[config.mk]
export PLATFORM = asap7
export DESIGN_NAME = axis_wrr_arbiter
export DESIGN_NICKNAME = d
export VERILOG_FILES = /design/src/rtl/axis_wrr_arbiter.sv
export SDC_FILE = /design/constraint.sdc
export NUM_CORES = 1
export LEC_CHECK = 0
export ABC_AREA = 0
export BUFFER_PORTS_ARGS = -buffer_cell BUFx2_ASAP7_75t_R
export CORE_UTILIZATION = 47
export CORNER = BC
export CTS_CLUSTER_DIAMETER = 5
export DETAILED_ROUTE_END_ITERATION = 10
export GPL_ROUTABILITY_DRIVEN = 0
export PLACE_DENSITY = 0.85
export SKIP_CTS_REPAIR_TIMING = 1
export SYNTH_ARGS = -nofsm -noshare
export SYNTH_HDL_FRONTEND = slang
export SYNTH_SLANG_ARGS = --single-unit
[constraint.sdc]
# times in ps, capacitances in fF
create_clock -name axis_aclk -period 405 [get_ports axis_aclk]
set_input_delay 81 -clock axis_aclk [delete_from_list [all_inputs] [get_ports axis_aclk]]
set_output_delay 81 -clock axis_aclk [all_outputs]
set_load 1 [all_outputs]
[src/rtl/axis_wrr_arbiter.sv]
// axis_wrr_arbiter: merges four AXI-Stream slaves onto one master using
// packet-atomic weighted round-robin arbitration. A grant is held from the
// first beat of a packet through its tlast handshake. Each port may send up
// to cfg_weight packets per turn. A weight of 0 disables the port. No data
// is stored: the output is a combinational mux of the granted slave.
module axis_wrr_arbiter #(
  parameter int DATA_WIDTH   = 32,
  parameter int WEIGHT_WIDTH = 4
) (
  input  logic                      axis_aclk,
  input  logic                      axis_areset,
  input  logic [4*WEIGHT_WIDTH-1:0] cfg_weight,

  input  logic [DATA_WIDTH-1:0]     s0a_axis_tdata,
  input  logic                      s0a_axis_tvalid,
  input  logic                      s0a_axis_tlast,
  output logic                      s0a_axis_tready,

  input  logic [DATA_WIDTH-1:0]     s0b_axis_tdata,
  input  logic                      s0b_axis_tvalid,
  input  logic                      s0b_axis_tlast,
  output logic                      s0b_axis_tready,

  input  logic [DATA_WIDTH-1:0]     s0c_axis_tdata,
  input  logic                      s0c_axis_tvalid,
  input  logic                      s0c_axis_tlast,
  output logic                      s0c_axis_tready,

  input  logic [DATA_WIDTH-1:0]     s0d_axis_tdata,
  input  logic                      s0d_axis_tvalid,
  input  logic                      s0d_axis_tlast,
  output logic                      s0d_axis_tready,

  output logic [DATA_WIDTH-1:0]     m0k_axis_tdata,
  output logic                      m0k_axis_tvalid,
  output logic                      m0k_axis_tlast,
  output logic [1:0]                m0k_axis_tid,
  input  logic                      m0k_axis_tready,

  output logic                      busy
);

  typedef enum logic {
    IDLE = 1'b0,
    BUSY = 1'b1
  } state_t;

  state_t                  state_reg;
  logic [1:0]              grant_reg;
  logic [WEIGHT_WIDTH-1:0] quota_reg;

  // Slave ports gathered into arrays so the mux and ready logic can be indexed.
  logic [DATA_WIDTH-1:0]   s_tdata [4];
  logic [3:0]              s_tvalid;
  logic [3:0]              s_tlast;
  logic [3:0]              s_tready;
  logic [WEIGHT_WIDTH-1:0] weight [4];
  logic [3:0]              eligible;

  assign s_tdata[0] = s0a_axis_tdata;
  assign s_tdata[1] = s0b_axis_tdata;
  assign s_tdata[2] = s0c_axis_tdata;
  assign s_tdata[3] = s0d_axis_tdata;

  assign s_tvalid = {s0d_axis_tvalid, s0c_axis_tvalid, s0b_axis_tvalid, s0a_axis_tvalid};
  assign s_tlast  = {s0d_axis_tlast,  s0c_axis_tlast,  s0b_axis_tlast,  s0a_axis_tlast};

  assign s0a_axis_tready = s_tready[0];
  assign s0b_axis_tready = s_tready[1];
  assign s0c_axis_tready = s_tready[2];
  assign s0d_axis_tready = s_tready[3];

  // Per-port weight slice, eligibility and ready gating.
  generate
    for (genvar gi = 0; gi < 4; gi++) begin : g_port
      assign weight[gi]   = cfg_weight[gi*WEIGHT_WIDTH +: WEIGHT_WIDTH];
      assign eligible[gi] = s_tvalid[gi] && (weight[gi] != '0);
      // Downstream ready reaches only the granted slave, and only mid-turn.
      assign s_tready[gi] = (state_reg == BUSY) && (grant_reg == 2'(gi)) && m0k_axis_tready;
    end
  endgenerate

  logic       any_eligible;
  logic       continue_ok;
  logic [1:0] adv_port;
  logic       last_hs;

  assign any_eligible = |eligible;
  // The current holder keeps the bus while it has quota left and is still requesting.
  assign continue_ok  = (quota_reg != '0) && eligible[grant_reg];

  // Rotating search starting just after the last grant; the last holder is checked last.
  always_comb begin
    logic       found;
    logic [1:0] cand;
    found    = 1'b0;
    cand     = grant_reg;
    adv_port = grant_reg;
    for (int k = 1; k <= 4; k++) begin
      cand = grant_reg + 2'(k);
      if (!found && eligible[cand]) begin
        found    = 1'b1;
        adv_port = cand;
      end
    end
  end

  // Output mux: the granted slave drives the master only while a turn is active.
  always_comb begin
    m0k_axis_tdata  = '0;
    m0k_axis_tvalid = 1'b0;
    m0k_axis_tlast  = 1'b0;
    m0k_axis_tid    = 2'd0;
    if (state_reg == BUSY) begin
      m0k_axis_tdata  = s_tdata[grant_reg];
      m0k_axis_tvalid = s_tvalid[grant_reg];
      m0k_axis_tlast  = s_tlast[grant_reg];
      m0k_axis_tid    = grant_reg;
    end
  end

  assign last_hs = (state_reg == BUSY) && m0k_axis_tvalid && m0k_axis_tready && m0k_axis_tlast;

  // Arbitration FSM: pick a port in IDLE, hold it until the end-of-packet handshake.
  always_ff @(posedge axis_aclk or posedge axis_areset) begin
    if (axis_areset) begin
      state_reg <= IDLE;
      grant_reg <= 2'd3;
      quota_reg <= '0;
      busy      <= 1'b0;
    end else begin
      case (state_reg)
        IDLE: begin
          if (any_eligible) begin
            state_reg <= BUSY;
            busy      <= 1'b1;
            if (!continue_ok) begin
              // New turn: any leftover quota of the previous holder is dropped here.
              grant_reg <= adv_port;
              quota_reg <= weight[adv_port];
            end
          end
        end
        BUSY: begin
          if (last_hs) begin
            state_reg <= IDLE;
            busy      <= 1'b0;
            if (quota_reg != '0) begin
              quota_reg <= quota_reg - 1'b1;
            end
          end
        end
        default: begin
          state_reg <= IDLE;
          busy      <= 1'b0;
        end
      endcase
    end
  end

endmodule

==> results of run 1 <==
==> cell families after synthesis <==
| group | after synthesis | synth area share [%] |
|---|---|---|
| AND/OR/NAND/NOR | 146 | 39.09 |
| AO/OA/AOI/OAI | 139 | 42.43 |
| other | 1 | 0.1254 |
| buffers and inverters | 50 | 9.657 |
| flip-flops | 8 | 8.696 |
==> report_power, final <==
part | switching, mW | internal [mW]
registers | 0.0192 | 0.0521
logic | 0.374 | 0.494
clock network | 0.00976 | 0.00989
total | 0.403 | 0.556
==> cell usage in the layout, fill, tap and decap left out, drive strengths merged <==
master | netlist | routed
AND2 | 67 | 67
AND3 | 9 | 9
AND4 | 3 | 3
AO21 | 73 | 73
AO22 | 4 | 4
AO221 | 3 | 3
AO222 | 1 | 1
AO32 | 2 | 2
AOI21 | 3 | 3
AOI211 | 6 | 6
AOI22 | 1 | 1
AOI221 | 1 | 1
BUF | 33 | 203
DFFASRHQN | 8 | 8
INV | 17 | 17
NAND2 | 9 | 9
NAND3 | 4 | 4
NOR2 | 5 | 5
NOR3 | 3 | 3
OA21 | 4 | 4
OA211 | 36 | 36
OA222 | 1 | 1
OAI21 | 4 | 4
OR2 | 33 | 33
OR3 | 7 | 7
OR4 | 4 | 4
OR5 | 2 | 2
TIEHI | 1 | 8
==> how the worst min path moves through the flow <==
| stage | start | to | slack [ps] | depth (start not counted) |
|---|---|---|---|---|
| final | busy | busy | 49 | 2 |
| after detailed placement | busy | busy | 49 | 2 |
| after global placement | busy | busy | 49 | 2 |
| after CTS | busy | busy | 49 | 2 |
| after global routing | busy | busy | 52 | 2 |
| after floorplan | busy | busy | 49 | 2 |
==> metal layers <==
metal	GRT usage (%)	vias up	share of wire (%)	routed length (um)
M1	-	1574	-	-
M7	0	-	0	0
M5	7.361	0	10	117
M3	21.96	336	43	491
M6	0	0	0	0
M2	22.79	1946	29	327
M4	6.386	110	17	194
==> worst register-to-register path: stages (launching register included) <==
cell and delay (ps):
DFFASRHQNx1 45, BUFx3 49, AND2x2 57, AO32x1 23, AO222x2 29, AO21x2 30
OR3x4 38, OAI21x1 6, AO221x2 23
==> metrics by stage <==
step	area, um^2	utilization (%)	setup WS, ps	power (mW)	instances
3_5_place_dp	49.05	68.25	103.0	0.9368	580
5_1_grt	49.27	68.55	67.65	0.9951	583
4_1_cts	49.27	68.55	80.91	0.9574	583
3_3_place_gp	49.05	68.25	106.5	0.9275	580
2_1_floorplan	35.18	-	131.7	0.7645	351
6_report	49.27	68.55	72.15	0.9589	583
==> cell type report <==
| type | count | area (um^2) |
|---|---|---|
| Sequential cell | 8 | 3.033 |
| Timing Repair Buffer | 200 | 14.65 |
| Multi-Input combinational cell | 285 | 28.43 |
| Inverter | 17 | 0.7727 |
| Fill cell | 431 | 22.60 |
| Tap cell | 62 | 1.808 |
| Tie cell | 8 | 0.3499 |
| Clock buffer | 3 | 0.2187 |
==> flow_summary.json, run 1 <==
{
  "status": "complete, no violations",
  "initialDrtViolationCount": 136,
  "synth_area_um2": 34.88,
  "cts_tree": "built",
  "cp.arrival_ps": 252,
  "dieArea_um2": 112.7,
  "peakVddDrop_uv": 5432,
  "start_kind": "flip-flop",
  "die_w_um": 10.61,
  "clock_latency_ps": 28,
  "cp_num_cells": 6,
  "wl_mm": 1.131,
  "root_buffer": "BUFx2",
  "end_kind": "output port",
  "vias_per_cell": 6.803,
  "min_path_type": "flip-flop to flip-flop",
  "antennaDiodeCount": 0,
  "clockBufferDepth": 2,
  "rows": 31,
  "worstPathRequired_ps": 324,
  "reg2reg_from": "grant_reg[0]",
  "fin_nets": 678,
  "io_pins": 196,
  "synth_cell_types": 37,
  "critPathTopFamily": "buffers and inverters",
  "r2r_slack_ps": 91,
  "whs_ps": 49.24,
  "synth_top_area_share_pct": 18.06,
  "crit_end": "m0k_axis_tdata[13]",
  "p_leak_nw": 30.90,
  "drive_gt1_share_pct": 67.95,
  "vias": 3966,
  "fmax_ghz": 3.004,
  "syn_avg_cell_area_um2": 0.1014,
  "gr-total-overflow": 0,
  "crit_type": "flip-flop to output port",
  "synthFlopType": "DFFASRHQNx1",
  "fin_crit_sh_pct": 82.18,
  "grt_pass1_wl_mm": 1.732,
  "min_period_ps": 332.8,
  "area.growth.synth_to_final_pct": 41.26,
  "htreeDepth": 1,
  "syn_inst": 344,
  "crit_chain": "BUFx3 > AND2x2 > AO21x1 > OR2x2 > OA211x2 > BUFx2",
  "grt_pass1_vias": 3860,
  "fp.dieH_um": 10.61,
  "p_per_area_nw_per_um2": 19460,
  "synth_seq_cells": 8,
  "slew-limit-headroom_pct": 56.07,
  "clkTransAtPathRegs_ps": 11,
  "maxCapViolCount": 0,
  "r2r_end": "quota_reg[1]",
  "finalSetupViolCount": 0,
  "slowest_delay_ps": 49,
  "worstSetupStartpoint": "grant_reg[0]",
  "rsz0062_at_grt": "false",
  "finalHoldViolations": 0,
  "finalSetupTns_ps": 0,
  "grt_max_degree": 78,
  "yosysTopAreaCell": "AO21x1",
  "remaining_drc_errors": 0,
  "yosysMostFrequentCell": "AO21x1",
  "start_util_pct": 48.53,
  "synthArstFlopShare_pct": 100.0,
  "yosys_warnings": 1,
  "reg2reg_depth": 8,
  "critPathMaxFanout": 77,
  "clkSinkCount": 8,
  "dr.pass1.iters": 4,
  "final_antenna_net_count": 0,
  "core-area_um2": 71.86,
  "numCtsBuffers": 3,
  "synth_seq_area_share_pct": 8.696,
  "synth_area_leaders": "AO21x1, AND2x2, OA211x2",
  "slew_viol_final": 0,
  "largest_reg_flops": 4,
  "grt_usage_pct": 11.84,
  "slowest_stage": "BUFx3",
  "synth_commonest_cells": "AO21x1, AND2x2, OA211x2, OR2x2, BUFx2",
  "dp_hpwl_um": 936.2,
  "worstPathBufferInverterCount": 2,
  "worst_pin_slew_ps": 140.6,
  "skew_ps": 1.463,
  "drt-wirelength-per-cell_um": 1.940,
  "port-buffer-count": 195
}
No activity file was read; power rests on OpenSTA's default activity.
==> run 2: changes to the inputs <==
Settings changed: CORE_UTILIZATION 47 to 44, PLACE_DENSITY 0.85 to 0.81.
Clock period 405 ps to 310 ps, I/O delays scaled along.
==> run 2 against run 1 <==
Against the previous run:
- via count decreased by 0.15%
- routed wire length decreased by 0.18%
- clock skew down 0.35 ps
- first-iteration DRC count is 28% higher
- critical path type unchanged
- critical path depth stayed put
==> flow_summary.json, run 2 (synthesis gave the netlist of run 1 again) <==
{
  "status": "complete, no violations",
  "cts_tree": "built",
  "wl_mm": 1.129,
  "vias_per_cell": 6.712,
  "htreeDepth": 1,
  "fin_area_um2": 49.97,
  "grt_pass1_wl_mm": 1.785,
  "root_buffer": "BUFx2",
  "seqCellArea_um2": 3.033,
  "worst_pin_slew_ps": 71.59,
  "dp_hpwl_um": 964.4,
  "final_antenna_net_count": 0,
  "r2r_end": "quota_reg[1]",
  "crit_chain": "BUFx4f > AND2x2 > AO21x1 > OR2x2 > OA211x2 > BUFx2",
  "remaining_drc_errors": 0,
  "grt_usage_pct": 11.27,
  "start_util_pct": 45.58,
  "fin_nets": 683,
  "dpl_cell_area_um2": 49.72,
  "r2r_slack_ps": 33,
  "slew_viol_final": 0,
  "start_kind": "flip-flop",
  "grt_max_degree": 47,
  "cp.arrival_ps": 237,
  "io_pins": 196,
  "numCtsBuffers": 3,
  "gr-total-overflow": 0,
  "dr.pass1.iters": 4,
  "dp_slack_ps": 28.34,
  "seq_power_share_pct": 7.4,
  "vias": 3960,
  "combinationalPowerShare_pct": 90.6,
  "area.growth.synth_to_final_pct": 43.27,
  "switchingPower_uw": 528.4,
  "min_period_ps": 298.8,
  "clkTransAtPathRegs_ps": 11,
  "internal_power_uw": 734.0,
  "slowest_delay_ps": 63,
  "clkSinkCount": 8,
  "antennaDiodeCount": 0,
  "peakVddDrop_uv": 5879,
  "largest_reg_flops": 4,
  "final_common_cell": "BUFx2",
  "die_w_um": 10.90,
  "p_leak_nw": 31.48,
  "slew-limit-headroom_pct": 77.63,
  "fin_crit_sh_pct": 96.39,
  "fillers": 488,
  "port-buffer-count": 195,
  "worstPathRequired_ps": 248,
  "mostFrequentLayoutCells": "BUFx2, AO21x1, AND2x2",
  "initialDrtViolationCount": 174,
  "min_path_type": "input pin to asynchronous set/reset pin",
  "core-area_um2": 76.52,
  "clockPowerShare_pct": 2.0,
  "clockBufferDepth": 2,
  "maxCapViolCount": 0,
  "drt-wirelength-per-cell_um": 1.914,
  "rows": 32,
  "rsz0062_at_grt": "false",
  "skew_ps": 1.112,
  "fp.dieH_um": 10.90,
  "reg2reg_from": "grant_reg[0]",
  "multi_input_area_um2": 28.43,
  "p_per_area_nw_per_um2": 25270,
  "dieArea_um2": 118.9,
  "finalSetupTns_ps": 0,
  "fin_cells": 590,
  "grt_pass1_vias": 3963,
  "finalSetupViolCount": 0,
  "finalHoldViolations": 0,
  "clock_latency_ps": 28,
  "end_kind": "output port",
  "crit_type": "flip-flop to output port",
  "reg2reg_depth": 8,
  "dp.cells": 587,
  "drive_gt1_share_pct": 68.25,
  "slowest_stage": "DFFASRHQNx1",
  "switching_share_pct": 41.86,
  "setup_ws_ps": 11.19,
  "final_util_pct": 65.30,
  "critPathMaxFanout": 46,
  "fmax_ghz": 3.347
}
==> run 2: cell types whose count changed in the layout (fill, tap and decap cells not counted) <==
| cell | previous run | this run |
|---|---|---|
| BUFx6f | 0 | 3 |
| BUFx4f | 0 | 1 |
| BUFx3 | 5 | 6 |
==> run 2: how the worst max path moves through the flow <==
| stage | slack [ps] | end | depth (start not counted) | start |
|---|---|---|---|---|
| finish | 11 | m0k_axis_tdata[5] | 6 | grant_reg[0] |
| global route | 7 | m0k_axis_tdata[20] | 6 | grant_reg[0] |
| CTS | 9 | m0k_axis_tdata[20] | 6 | grant_reg[0] |
| detailed placement | 28 | quota_reg[1] | 8 | cfg_weight[12] |
| global placement | 31 | quota_reg[1] | 8 | cfg_weight[5] |
| floorplan | 56 | quota_reg[1] | 8 | cfg_weight[4] |
==> run 2: critical path: cells and delay by family (launching register included) <==
kind	cells	cell delay (ps)
AND/OR/NAND/NOR	2	43
buffers and inverters	2	51
AO/OA/AOI/OAI	2	40
flip-flops	1	63
==> run 2: cell type report <==
type | instances | area share, %
timing repair buffer | 205 | 30.61
multi-input combinational | 285 | 56.90
sequential | 8 | 6.069
tie | 8 | 0.7003
tap | 64 | 3.735
clock buffer | 3 | 0.4377
inverter | 17 | 1.547
==> run 2: routing by layer <==
layer / vias up / global-route usage (%) / wire length, um
M1: 1584 / - / -
M2: 1933 / 20.51 / 332
M3: 332 / 21.04 / 490
M4: 109 / 7.121 / 186
M5: 2 / 6.979 / 119
M6: 0 / 0 / 0
M7: - / 0 / 0
==> run 2: power groups by stage <==
stage	sequential [mW]	clock, mW	combinational [mW]
CTS	0.0928	0.0256	1.15
floorplan	0.0844	0	0.914
global route	0.0948	0.0271	1.19
detailed placement	0.0937	0	1.14
finish	0.0930	0.0258	1.14
global placement	0.0929	0	1.13
==> run 2: metrics by stage <==
step                power, mW  hold WS (ps)
floorplan              0.9988         48.83
global placement        1.225         47.77
detailed placement      1.238         48.52
CTS                     1.264         44.61
global route            1.314         44.64
finish                  1.262         44.34
